`config.mk`:
```
export PLATFORM = asap7
export DESIGN_NAME = bus_arbiter
export DESIGN_NICKNAME = d
export VERILOG_FILES = /design/src/rtl/bus_arbiter_pkg.sv /design/src/rtl/bus_arb_rr_pick.sv /design/src/rtl/bus_arbiter.sv
export SDC_FILE = /design/constraint.sdc
export NUM_CORES = 1
export LEC_CHECK = 0
export ABC_AREA = 1
export BUFFER_PORTS_ARGS = -buffer_cell BUFx2_ASAP7_75t_R
export CORE_UTILIZATION = 60
export CORNER = BC
export CTS_BUF_LIST = BUFx16f_ASAP7_75t_R
export CTS_CLUSTER_SIZE = 14
export DETAILED_ROUTE_END_ITERATION = 6
export GPL_TIMING_DRIVEN = 0
export PLACE_DENSITY = 0.83
export SLEW_MARGIN = 0
export SYNTH_ARGS = -nofsm -noshare
export SYNTH_HDL_FRONTEND = slang
export SYNTH_SLANG_ARGS = --single-unit
```
`constraint.sdc`:
```
# times in ps, capacitances in fF
create_clock -name clk -period 450 [get_ports clk]
set_input_delay 45 -clock clk [delete_from_list [all_inputs] [get_ports clk]]
set_output_delay 45 -clock clk [all_outputs]
set_load 1 [all_outputs]
```
`src/rtl/bus_arbiter_pkg.sv`:
```
// Shared types and constants for the system bus arbiter.
// Holds the owner index type, the master index constants, the arbiter
// state encoding and the active-low enable levels used on bus strobes.
package bus_arbiter_pkg;

    localparam int unsigned NUM_MASTERS = 4;
    localparam int unsigned OWNER_W     = 2;

    // Index of a bus master; also the width of the owner output.
    typedef logic [OWNER_W-1:0] BusOwnerBus;

    localparam BusOwnerBus BUS_OWNER_MASTER_0 = 2'd0;
    localparam BusOwnerBus BUS_OWNER_MASTER_1 = 2'd1;
    localparam BusOwnerBus BUS_OWNER_MASTER_2 = 2'd2;
    localparam BusOwnerBus BUS_OWNER_MASTER_3 = 2'd3;

    typedef enum logic {
        BUS_ARB_STATE_IDLE  = 1'b0,
        BUS_ARB_STATE_GRANT = 1'b1
    } BusArbStateBus;

    // Active-low strobe levels.
    localparam logic ENABLE_  = 1'b0;
    localparam logic DISABLE_ = 1'b1;

endpackage

```
`src/rtl/bus_arb_rr_pick.sv`:
```
// Combinational round-robin picker.
// Ports:
//   req_i     active-high request vector, one bit per master
//   start_i   index searched first; the search wraps modulo NUM_MASTERS
//   winner_c  first requesting index at or after start_i
//   found_c   high when any request bit is set
module bus_arb_rr_pick
    import bus_arbiter_pkg::*;
(
    input  logic [NUM_MASTERS-1:0] req_i,
    input  BusOwnerBus             start_i,
    output BusOwnerBus             winner_c,
    output logic                   found_c
);

    BusOwnerBus idx;

    // Walk from the farthest offset down so the nearest requester is written last.
    always_comb begin
        winner_c = start_i;
        found_c  = 1'b0;
        idx      = start_i;
        for (int i = NUM_MASTERS - 1; i >= 0; i--) begin
            idx = start_i + OWNER_W'(i);
            if (req_i[idx]) begin
                winner_c = idx;
                found_c  = 1'b1;
            end
        end
    end

endmodule

```
`src/rtl/bus_arbiter.sv`:
```
// Round-robin arbiter for the shared system bus with four masters.
// Grants change only at transaction boundaries seen on the muxed slave
// strobes; a tenure counter forces handover from a streaming owner.
// Ports:
//   clk, reset            clock, asynchronous active-low reset
//   m0_req_..m3_req_      active-low bus requests
//   s_as_, s_rdy_         muxed slave address strobe / ready (active-low)
//   m0_grnt_..m3_grnt_    active-low grants, one-hot-low or all-high
//   owner                 current or last granted master
//   busy                  high while any grant is asserted
module bus_arbiter
    import bus_arbiter_pkg::*;
#(
    parameter int unsigned TENURE_MAX = 16,
    parameter int unsigned TENURE_W   = 8
) (
    input  logic       clk,
    input  logic       reset,
    input  logic       m0_req_,
    input  logic       m1_req_,
    input  logic       m2_req_,
    input  logic       m3_req_,
    input  logic       s_as_,
    input  logic       s_rdy_,
    output logic       m0_grnt_,
    output logic       m1_grnt_,
    output logic       m2_grnt_,
    output logic       m3_grnt_,
    output logic [1:0] owner,
    output logic       busy
);

    localparam logic [TENURE_W-1:0] TENURE_LAST = TENURE_W'(TENURE_MAX - 1);
    localparam logic [TENURE_W-1:0] TENURE_SAT  = {TENURE_W{1'b1}};

    BusArbStateBus          state_q, state_d;
    BusOwnerBus             owner_q, owner_d;
    logic [TENURE_W-1:0]    tenure_q, tenure_d;
    logic [NUM_MASTERS-1:0] grnt_q, grnt_d;
    logic                   busy_q, busy_d;

    logic [NUM_MASTERS-1:0] req;
    logic [NUM_MASTERS-1:0] req_pick;
    BusOwnerBus             pick_owner;
    logic                   pick_found;
    logic                   owner_req;
    logic                   bnd;
    logic                   expired;

    assign req = {m3_req_ == ENABLE_, m2_req_ == ENABLE_,
                  m1_req_ == ENABLE_, m0_req_ == ENABLE_};

    assign owner_req = req[owner_q];

    // While granted, only other masters are candidates; found then means "someone else waits".
    assign req_pick = (state_q == BUS_ARB_STATE_GRANT)
                    ? (req & ~(NUM_MASTERS'(1) << owner_q))
                    : req;

    assign bnd     = (s_as_ == DISABLE_) || (s_rdy_ == ENABLE_);
    assign expired = (TENURE_MAX != 0) && (tenure_q >= TENURE_LAST);

    bus_arb_rr_pick u_pick (
        .req_i    (req_pick),
        .start_i  (owner_q + OWNER_W'(1)),
        .winner_c (pick_owner),
        .found_c  (pick_found)
    );

    // Next-state: release beats preemption, preemption waits for a boundary.
    always_comb begin
        state_d  = state_q;
        owner_d  = owner_q;
        tenure_d = tenure_q;
        if (state_q == BUS_ARB_STATE_IDLE) begin
            if (pick_found) begin
                state_d  = BUS_ARB_STATE_GRANT;
                owner_d  = pick_owner;
                tenure_d = '0;
            end
        end else begin
            if (!owner_req) begin
                if (pick_found) begin
                    owner_d  = pick_owner;
                    tenure_d = '0;
                end else begin
                    state_d = BUS_ARB_STATE_IDLE;
                end
            end else if (expired && pick_found && bnd) begin
                owner_d  = pick_owner;
                tenure_d = '0;
            end else if (tenure_q != TENURE_SAT) begin
                tenure_d = tenure_q + TENURE_W'(1);
            end
        end
    end

    // Outputs are registered copies of the next-state decode, so they stay glitch-free.
    always_comb begin
        grnt_d = '1;
        busy_d = (state_d == BUS_ARB_STATE_GRANT);
        if (busy_d) begin
            grnt_d = ~(NUM_MASTERS'(1) << owner_d);
        end
    end

    always_ff @(posedge clk or negedge reset) begin
        if (!reset) begin
            state_q  <= BUS_ARB_STATE_IDLE;
            owner_q  <= BUS_OWNER_MASTER_3;
            tenure_q <= '0;
            grnt_q   <= '1;
            busy_q   <= 1'b0;
        end else begin
            state_q  <= state_d;
            owner_q  <= owner_d;
            tenure_q <= tenure_d;
            grnt_q   <= grnt_d;
            busy_q   <= busy_d;
        end
    end

    assign m0_grnt_ = grnt_q[0];
    assign m1_grnt_ = grnt_q[1];
    assign m2_grnt_ = grnt_q[2];
    assign m3_grnt_ = grnt_q[3];
    assign owner    = owner_q;
    assign busy     = busy_q;

endmodule

```
# Yosys cells after proc, flatten, opt, wreduce, memory -nomap -nowiden
# Cells that the tools add are included.
# word_totals
ff_bits,15
output_inout_bits,7
word_cells,62
# op_classes
addsub,5
magnitude_cmp,6
eq_ne,2
n_shift,2
muxes,32
bitwise,8
n_reduce_logical,3
# ops
op,count
$mux W8,5
$mux W2,8
$lt A2 B3 Y1 const B,5
$mux W1,12
$bmux W1 S2,5
$add A8 B1 Y8 const B,1
$ge A8 B4 Y1 const B,1
$mux W4,2
$ne A8 B8 Y1 const B,1
$not A4 Y4,2
$shl A1 B2 Y4 const A,2
$not A1 Y1,5
$add A2 B1 Y2 const B,2
$add A2 B2 Y2 const B,2
$and A4 B4 Y4,1
$ne A4 B2 Y1 const B,1
$logic_and A1 B1 Y1,2
$logic_or A1 B1 Y1,1

# Logic depth before layout (Yosys ltp)
# Gate-level depths: netlist of the first run.
# logic_depth
ltp_word,18
mapped_depth,13
depth_no_buf,11

# By module
# Synthesis of the first run repeated with hierarchy kept, for this count alone.
# hier_totals
cells_unflattened,190
area_unflattened_um2,23.445
# modules_own_cells
module,n_inst,cells_each,area_per_inst_um2
bus_arbiter,1,133,17.715
bus_arb_rr_pick,1,57,5.730

# Worst setup path after synthesis of the first run
# OpenSTA, ideal clock, no wires.
# synth_timing
path_type,flip-flop to flip-flop
start,reg owner_q[0] (netlist: owner[0])
end,reg grnt_q[3]
setup_time_ps,14.9
arrival_time_ps,209.8
required_time_ps,435.1
setup_slack_ps,225.3
path_stages_with_launch,14
synth_period_minus_slack_ps,224.7
path_cell_list,DFFASRHQNx1 BUFx12f INVx11 NAND2x2 NAND2x2 NOR2x2 OAI21x1 AOI21x1 BUFx6f NOR2x2 NOR2x2 AOI21x1 INVx4 NAND2x2
# synth_between
elab_chain_cells,18
elab_cells_between_ends,38
# synth_lines
element,line,source
"start, declared",bus_arbiter.sv:37,"BusOwnerBus owner_q, owner_d;"
"start signal, assigned",bus_arbiter.sv:116,owner_q <= owner_d;
branches (longest 14 deep; another with $add A2 B1 Y2),n/a,
$mux W2 *,bus_arbiter.sv:75,if (state_q == BUS_ARB_STATE_IDLE) begin
net owner_d[1],bus_arbiter.sv:37,
$shl A1 B2 Y4 *,bus_arbiter.sv:103,grnt_d = ~(NUM_MASTERS'(1) << owner_d);
$not A4 Y4 *,bus_arbiter.sv:103,
$mux W4 *,bus_arbiter.sv:102,if (busy_d) begin
net grnt_d[3],bus_arbiter.sv:39,"logic [NUM_MASTERS-1:0] grnt_q, grnt_d;"
"end signal, assigned",bus_arbiter.sv:118,grnt_q <= grnt_d;
"end, declared",bus_arbiter.sv:39,
# Mark *: on every way through the listed nets, which the timed path passes. The select of a mux whose other input is x is not followed.
# A chain may end at the register's enable or synchronous reset.

# Worst setup path in the final report of the first run
# Ends and elaborated chain as after synthesis.

==> flow_summary.yaml, run 1 <==
final_layout:
  fin_nets: 174
  drive_gt1_frac: 0.248
  area_growth_pct: 21.2
  regArea_sq_um: 5.69
  fill_cells: 132
  diodes: 0
  multi_input_area_sq_um: 10.3
placed_design:
  dp_hpwl_um: 228
  pre_cts_slack_ps: 212
  gp_congestion: 0.509
  portBuffers: 14
route:
  drcViolationCount: 0
  first_pass_iters: 2
  post_drt_wl_per_cell_um: 1.42
  first_iter_violations: 25
  drt-total-wl_um: 289
  viasPerCell: 5.75
  ant_nets: 0
  route.vias.total: 1167
cts:
  cts_inserted_buffers: 3
  post_cts_resized: 0
  cts_tree: "built"
  htree_levels: 1
  path_clk_slew_ps: 7
  postCtsSetupRepairBufs: 0
  hold_buffers: 0
  clk_latency_ps: 28
  cts.sinks: 15
  cts_root_buf: "BUFx16f"
  clock_path_buffers: 2
setup_path:
  r2r-start: "owner[0]"
  cp.required_ps: 464
  path_max_fanout: 10
  worstSetupEndpoint: "grnt_q[3]"
  rr_worst_depth: 13
  reg2reg_to: "grnt_q[3]"
  rrSetupSlack_ps: 206
  path_class: "flop to flop"
  end_kind: "flop"
  cp-startpoint: "owner[0]"
  critPathArrivalTime_ps: 258
  cp-start-kind: "flop"
global_routing:
  grt_pass1_vias: 1162
  grt_max_degree: 16
  overflow: 0
  grt_pass1_wl_um: 501
  grt_usage: 0.0700
synth:
  netlist_top_cells_count: "24 x NAND2x1, 19 x INVx1, 16 x OAI21x1"
  synth_top_area_frac: 0.322
  synth_area_sq_um: 17.7
  avgSynthCellArea_sq_um: 0.133
  async_flop_share: 1.00
  ys_ff_latch: 15
  synth-adder-area-share: 0
  yosys.area.top_type: "DFFASRHQNx1"
  synth.area.top_cells: "DFFASRHQNx1 32%, NAND2x1 12%, OAI21x1 11%"
  ys_seq_area_frac: 0.322
  synthSimpleGateAreaFrac: 0.320
  yosys_warnings: 1
  synth_ff_type: "DFFASRHQNx1"
  syn_inst: 133
  synth_comb_area_leader: "simple AND/OR/NAND/NOR gates"
  synth_xor_area_frac: 0.0363
  synthDistinctLibCells: 25
  synth.most_common_cell: "NAND2x1"
  synth-compound-area-share: 0.225
sta:
  slew_viol_final: 0
  fin_crit_sh: 0.542
  setup_viol: 0
  tns_ps: 0
  fin_skew_ps: 1.51
  hold_viol_final: 0
  rsz0062_at_grt: "false"
  timing.fmax_ghz: 4.10
  relSlewSlack: 0.823
  setup_slack_ps: 206
  fin_crit_ps: 244
  tightest_slew_ps: 56.8
flow_run:
  max_cap_viol_count: 0
floorplanning:
  core_sq_um: 27.7
  die_height_um: 7.43
  initial_core_util: 0.638
  die_area_sq_um: 55.1
  die_width_um: 7.43
  num_rows: 19
  io_pins: 15
pwr:
  irDropWorstVdd_mv: 9.80
  power.density_mw_per_mm2: 21900
  p_total_uw: 468
  power.static_leakage_uw: 0.0116
outcome:
  status: "completed"
worst_hold_path:
  worstHoldPathType: "input pin to asynchronous set/reset pin"
==> worst min path at each step <==
| stage | startpoint | to | slack (ps) | depth (start not counted) |
|---|---|---|---|---|
| CTS | reset | tenure_q[7] | 23 | 1 |
| finish | reset | tenure_q[5] | 22 | 1 |
| global placement | tenure_q[2] | tenure_q[2] | 38 | 1 |
| floorplan | reset | grnt_q[0] | 19 | 0 |
| detailed placement | tenure_q[3] | tenure_q[3] | 38 | 1 |
| global route | reset | tenure_q[5] | 23 | 1 |
==> cells in the final DEF (no fill, tap or decap) <==
cell type and instances:
BUFx6f 1, XOR2x2 3, AND2x2 2, INVx11 1
NOR2x1 6, AO21x1 4, INVx1 20, BUFx16f 3
XNOR2x2 1, TIEHIx1 15, NAND2x1 24, NAND3x1 5
BUFx12f 1, AO22x1 1, NOR2x2 5, DFFASRHQNx1 15
OR3x1 1, AND3x1 2, BUFx2 14, OAI21x1 16
OR2x2 1, INVx4 1, AND4x1 1, BUFx3 1
INVx2 1, AOI21x1 14, NAND2x2 6
==> state kept, by name, indices dropped and copies added (netlist names) <==
| name | cells |
|---|---|
| grnt_q | 4 |
| owner | 2 |
| tenure_q | 8 |
| busy | 1 |
==> worst max-delay path, cell delays in order, from the launching register on <==
cell,delay (ps)
DFFASRHQNx1,47
BUFx12f,20
INVx11,10
NAND2x2,8
NAND2x2,14
NOR2x2,11
OAI21x1,11
AOI21x1,11
BUFx6f,19
NOR2x2,17
NOR2x2,9
AOI21x1,20
INVx4,11
NAND2x2,10
==> report_power, final <==
| group | internal [uW] | total (uW) | switching, uW |
|---|---|---|---|
| Combinational | 110 | 312 | 203 |
| Clock | 61.2 | 83.2 | 22.0 |
| Sequential | 62.7 | 73.1 | 10.3 |
==> metrics by stage <==
stage / hold WS [ps] / std cells / utilization / area, sq um
after detailed placement: 38.5 / 199 / 0.737 / 20.4
after global routing: 23.4 / 203 / 0.773 / 21.4
after CTS: 22.8 / 203 / 0.773 / 21.4
after global placement: 37.7 / 199 / 0.737 / 20.4
after floorplan: 19.2 / 147 / - / 18.3
final: 21.9 / 203 / 0.773 / 21.4
==> cells by family (layout without fill, tap and decap cells) <==
logic type      Yosys count  in the layout
compound gates           35             35
xor+xnor                  4              4
buf+inv                  25             43
flops                    15             15
other cells               1             15
simple gates             53             53
==> cell type report <==
type | instances | share of cell area
Multi-Input combinational cell | 92 | 0.480
Sequential cell | 15 | 0.265
Inverter | 22 | 0.0545
Tap cell | 38 | 0.0517
Timing Repair Buffer | 14 | 0.0477
Clock buffer | 3 | 0.0449
Tie cell | 15 | 0.0306
Buffer | 3 | 0.0231
Clock inverter | 1 | 0.00204
==> per-layer routing <==
layer	global-route usage	up-vias	wire length, um
M1	-	467	-
M2	0.144	648	102
M3	0.146	42	158
M4	0.0225	10	19
M5	0.0273	0	9
M6	0	0	0
M7	0	-	0
No activity file was read; power rests on OpenSTA's default activity.
==> run 2: changes to the inputs <==
Settings changed: ABC_AREA 1 to 0, CORE_UTILIZATION 60 to 52, PLACE_DENSITY 0.83 to 0.77.
Clock period 450 ps to 214 ps, I/O delays scaled along.
==> run 2 against run 1 <==
Against the previous run: the flow now finishes with violations (negative setup slack); synthesized area down 1.6%; global-route usage increased by 0.73 points; utilization is 5.7 points lower; critical path depth down 4; sequential share of layout area is 2.1 points lower; die area increased by 9.8%.
==> flow_summary.yaml, run 2 <==
global_routing:
  overflow: 0
  grt_pass1_wl_um: 602
  grt_usage: 0.0772
  grt_max_degree: 16
  grt_pass1_vias: 1361
pwr:
  intPower_uw: 622
  switching_power_uw: 382
  p_total_uw: 1000
  p_clk_frac: 0.174
  p_seq_frac: 0.166
  irDropWorstVdd_mv: 24.2
  power.density_mw_per_mm2: 43200
  switching_share: 0.380
  p_comb_frac: 0.660
  power.static_leakage_uw: 0.0139
final_layout:
  diodes: 0
  final_cell_mix: "15 x BUFx2, 15 x DFFASRHQNx1, 15 x TIEHIx1, 13 x INVx1, 12 x BUFx3"
  final_core_util: 0.717
  drive_gt1_frac: 0.423
  largest_reg_flops: 8
  fin_nets: 191
  area_growth_pct: 33.7
  regMostFlops: "tenure_q"
synth:
  synth.area.top_cells: "DFFASRHQNx1 33%, OR3x1 6.0%, AO21x1 4.5%"
  synth_ff_type: "DFFASRHQNx1"
  ys_seq_area_frac: 0.327
  syn_inst: 137
  netlist_top_cells_count: "15 x DFFASRHQNx1, 15 x INVx1, 12 x OR3x1"
  synthSimpleGateAreaFrac: 0.295
  synth-compound-area-share: 0.272
  synth_xor_area_frac: 0.0184
  synthDistinctLibCells: 35
  synth-adder-area-share: 0
  yosys.area.top_type: "DFFASRHQNx1"
  yosys_warnings: 1
  async_flop_share: 1.00
  synth_top_area_frac: 0.327
  synth_comb_area_leader: "simple AND/OR/NAND/NOR gates"
  avgSynthCellArea_sq_um: 0.127
  ys_ff_latch: 15
  synth_area_sq_um: 17.4
setup_path:
  reg2reg_to: "grnt_q[0]"
  critPathArrivalTime_ps: 233
  cp-startpoint: "owner[0]"
  crit_path_top_delay_cell: "DFFASRHQNx1"
  end_kind: "flop"
  rr_worst_depth: 9
  cp.required_ps: 227
  worstSetupEndpoint: "grnt_q[0]"
  cp-start-kind: "flop"
  r2r-start: "owner[0]"
  path_class: "flop to flop"
  rrSetupSlack_ps: -6
  path_max_fanout: 10
  cpMostUsedCell: "BUFx6f"
  worstPathCellList: "BUFx3 -> AND5x2 -> AO31x2 -> AOI211x1 -> BUFx6f -> NOR2x2 -> BUFx6f -> OR4x1 -> AO32x1"
  slowest_delay_ps: 52
sta:
  fin_crit_ps: 220
  fin_crit_sh: 1.03
  setup_slack_ps: -6.02
  hold_viol_final: 0
  rsz0062_at_grt: "true"
  relSlewSlack: 0.834
  whs_ps: 10.7
  slew_viol_final: 0
  timing.fmax_ghz: 4.55
  tightest_slew_ps: 53.1
  setup_viol: 13
  fin_skew_ps: 1.27
cts:
  htree_levels: 1
  cts_root_buf: "BUFx16f"
  path_clk_slew_ps: 7
  cts.sinks: 15
  clock_path_buffers: 2
  cts_tree: "built"
  clk_latency_ps: 28
  cts_inserted_buffers: 3
route:
  wl_m2_um: 125
  post_drt_wl_per_cell_um: 1.58
  wl_m4_um: 35
  top_layer_used: "M5"
  ant_nets: 0
  viasPerCell: 6.57
  route.vias.total: 1472
  drt-total-wl_um: 354
  dr_wl_m3_um: 184
  first_pass_iters: 2
  drcViolationCount: 0
  first_iter_violations: 32
outcome:
  violations: "negative setup slack"
  status: "finished, violations left"
worst_hold_path:
  worstHoldPathType: "input pin to asynchronous set/reset pin"
floorplanning:
  die_area_sq_um: 60.6
  initial_core_util: 0.536
  num_rows: 21
  io_pins: 15
  die_width_um: 7.78
  die_height_um: 7.78
  core_sq_um: 32.5
placed_design:
  dp_hpwl_um: 253
  gp_congestion: 0.473
  portBuffers: 12
flow_run:
  max_cap_viol_count: 0
run 2: final cells by class:
class / count / area (sq um)
multi-input combinational: 97 / 10.6
fill: 174 / 9.20
clock inverter: 1 / 0.0583
inverter: 16 / 0.787
tap: 42 / 1.22
sequential: 15 / 5.69
buffer: 8 / 0.962
clock buffer: 3 / 0.962
timing repair buffer: 27 / 2.35
tie: 15 / 0.656
run 2: kinds of logic after synthesis:
kind of cell    after synthesis
simple gates                 54
compound gates               41
buf+inv                      24
flops                        15
xor+xnor                      2
other cells                   1
run 2: per-stage QoR:
stage / area, sq um / TNS (ps) / setup WS, ps / instances
after floorplan: 18.3 / -107 / -11.5 / 151
after global placement: 20.4 / -222 / -21.7 / 205
after detailed placement: 20.4 / -247 / -24.0 / 205
after CTS: 22.9 / -30.4 / -4.09 / 222
after global routing: 23.3 / -114 / -10.6 / 224
final: 23.3 / -54.0 / -6.02 / 224
run 2: critical path: cells and delay by family (launching register included):
kind            cells  cell delay [ps]
buf+inv             3               54
flops               1               52
compound gates      3               49
simple gates        3               48
run 2: layer usage:
metal | GRT usage | vias to the layer above
M7 | 0 | -
M6 | 0 | 0
M5 | 0.0211 | 0
M4 | 0.0231 | 13
M3 | 0.166 | 90
M2 | 0.165 | 799
M1 | - | 570
run 2: power groups by stage:
stage / Clock [uW] / Combinational [uW] / Sequential (uW)
2_1_floorplan: 0 / 486 / 174
3_3_place_gp: 0 / 547 / 177
3_5_place_dp: 0 / 555 / 179
4_1_cts: 176 / 649 / 167
5_1_grt: 180 / 690 / 168
6_report: 175 / 662 / 167
run 2: worst min path at each step:
stage,end,slack (ps),cells past startpoint
2_1_floorplan,grnt_q[0],-4,0
3_3_place_gp,tenure_q[0],28,1
3_5_place_dp,tenure_q[0],28,1
4_1_cts,tenure_q[0],11,2
5_1_grt,tenure_q[3],12,2
6_report,tenure_q[0],11,2
run 2: what timing repair did:
item	4_1_cts	5_1_grt
setup buffers	11	2
hold buffers	1	0
setup endpoints to repair	14	14
pin swaps	10	2
endpoints found under the hold margin	1	0
gates cloned	1	0
resized for setup	15	3
==> run 3: changes to the inputs <==
Settings changed: CORE_ASPECT_RATIO set to 0.7, CORE_UTILIZATION 52 to 58, PLACE_DENSITY 0.77 to 0.81.
Clock period 214 ps to 240 ps, I/O delays scaled along.
==> run 3 against run 2 <==
Against the previous run: power shrank 17%; worst hold slack got worse by 9.3 ps; sequential cell count stayed put; clock skew shrank 0.20 ps; wire length fell by 4.8%; clock power is 13% lower; highest routed layer unchanged; utilization up 4.9 points; the run now ends clean; fmax shrank 6.9%; first-iteration DRC count rose by 6.3%; die area shrank 7.2%; combinational power decreased by 21%.
==> flow_summary.yaml, run 3 (same netlist as run 2, synthesis figures left out) <==
outcome:
  status: "completed"
pwr:
  intPower_uw: 507
  switching_share: 0.390
  p_seq_frac: 0.183
  switching_power_uw: 324
  power.static_leakage_uw: 0.0122
  irDropWorstVdd_mv: 8.24
  power.density_mw_per_mm2: 38800
  p_clk_frac: 0.184
  p_comb_frac: 0.633
cts:
  cts_root_buf: "BUFx16f"
  clock_path_buffers: 2
  cts_inserted_buffers: 3
  htree_levels: 1
  clk_latency_ps: 28
  cts_tree: "built"
  cts.sinks: 15
  path_clk_slew_ps: 7
setup_path:
  cp.depth: 8
  path_buf_inv: 2
  cp-start-kind: "flop"
  r2r-start: "owner[0]"
  crit_path_top_delay_cell: "DFFASRHQNx1"
  worstPathCellList: "BUFx3 -> BUFx3 -> AND3x1 -> AOI21x1 -> OR4x1 -> AND3x1 -> OR4x1 -> AO32x1"
  cp.required_ps: 262
  critPathArrivalTime_ps: 258
  end_kind: "flop"
  reg2reg_to: "grnt_q[0]"
  rr_worst_depth: 8
  cp-startpoint: "owner[0]"
  path_class: "flop to flop"
  cpLargestDelayFamily: "simple AND/OR/NAND/NOR gates"
  path_max_fanout: 10
  slowest_delay_ps: 50
  rrSetupSlack_ps: 4
global_routing:
  top_usage_layer: "M2"
  grt_max_degree: 16
  grt_pass1_vias: 1256
  grtUsagem4: 0.0331
  overflow: 0
  grt_usage: 0.0754
  grt_use_m2: 0.182
  grtUsagem3: 0.146
  grt_pass1_wl_um: 533
floorplanning:
  die_height_um: 6.58
  io_pins: 15
  initial_core_util: 0.621
  num_rows: 16
  core_sq_um: 28.0
  die_area_sq_um: 56.2
  die_width_um: 8.55
sta:
  tightest_slew_ps: 55.2
  relSlewSlack: 0.827
  fin_skew_ps: 1.07
  whs_ps: 1.44
  timing.fmax_ghz: 4.23
  setup_viol: 0
  fin_crit_sh: 0.985
  hold_viol_final: 0
  fin_crit_ps: 236
  slew_viol_final: 0
placed_design:
  portBuffers: 12
  gp_congestion: 0.494
  dp.cells: 195
  dp_hpwl_um: 258
route:
  first_pass_iters: 3
  route.vias.total: 1456
  viasPerCell: 7.10
  drt-total-wl_um: 337
  post_drt_wl_per_cell_um: 1.64
  drcViolationCount: 0
  first_iter_violations: 34
  ant_nets: 0
final_layout:
  regMostFlops: "tenure_q"
  area_growth_pct: 23.2
  final_cell_count_no_fill: 205
  final_cell_mix: "16 x INVx1, 15 x DFFASRHQNx1, 15 x TIEHIx1, 14 x BUFx2, 12 x OR3x1"
  fin_nets: 182
  drive_gt1_frac: 0.353
  largest_reg_flops: 8
  final_core_util: 0.766
  diodes: 0
  layout_commonest_cell: "INVx1"
worst_hold_path:
  worstHoldPathType: "input pin to asynchronous set/reset pin"
flow_run:
  max_cap_viol_count: 0
## run 3: routing by layer
layer / wire [um] / vias up
M2: 127 / 778
M3: 161 / 115
M6: 0 / 0
M7: 0 / -
M5: 4 / 0
M1: - / 552
M4: 44 / 11
## run 3: worst max path at each step
stage | endpoint | slack, ps
floorplan | owner[1] | 7
finish | grnt_q[0] | 4
global route | grnt_q[0] | -2
detailed placement | owner[1] | -6
CTS | owner[1] | 0.5
global placement | owner[1] | -4
## run 3: power groups by stage
stage               sequential [uW]  combinational [uW]  clock [uW]
global route                    153                 546         156
global placement                157                 474           0
finish                          152                 526         153
CTS                             153                 494         154
detailed placement              158                 479           0
floorplan                       154                 420           0
## run 3: metrics by stage
step / total power, uW / setup slack (ps) / TNS, ps / cell area (sq um)
6_report: 831 / 3.58 / 0 / 21.4
5_1_grt: 855 / -2.33 / -2.33 / 21.4
4_1_cts: 801 / 0.529 / 0 / 21.0
3_5_place_dp: 637 / -5.76 / -10.0 / 19.8
3_3_place_gp: 632 / -4.12 / -4.12 / 19.8
2_1_floorplan: 574 / 7.15 / 0 / 18.0
## run 3: layout make-up
class / count / area, sq um
Tap cell: 32 / 0.933
Sequential cell: 15 / 5.69
Clock inverter: 1 / 0.0437
Fill cell: 143 / 6.56
Timing Repair Buffer: 18 / 1.40
Buffer: 8 / 0.846
Inverter: 16 / 0.714
Clock buffer: 3 / 0.962
Tie cell: 15 / 0.656
Multi-Input combinational cell: 97 / 10.2
## run 3: what timing repair did
action	4_1_cts	5_1_grt
hold buffers	0	0
pin swaps	0	2
endpoints found under the hold margin	0	0
setup endpoints to repair	7	12
setup buffers	1	5
gates resized for setup	1	1
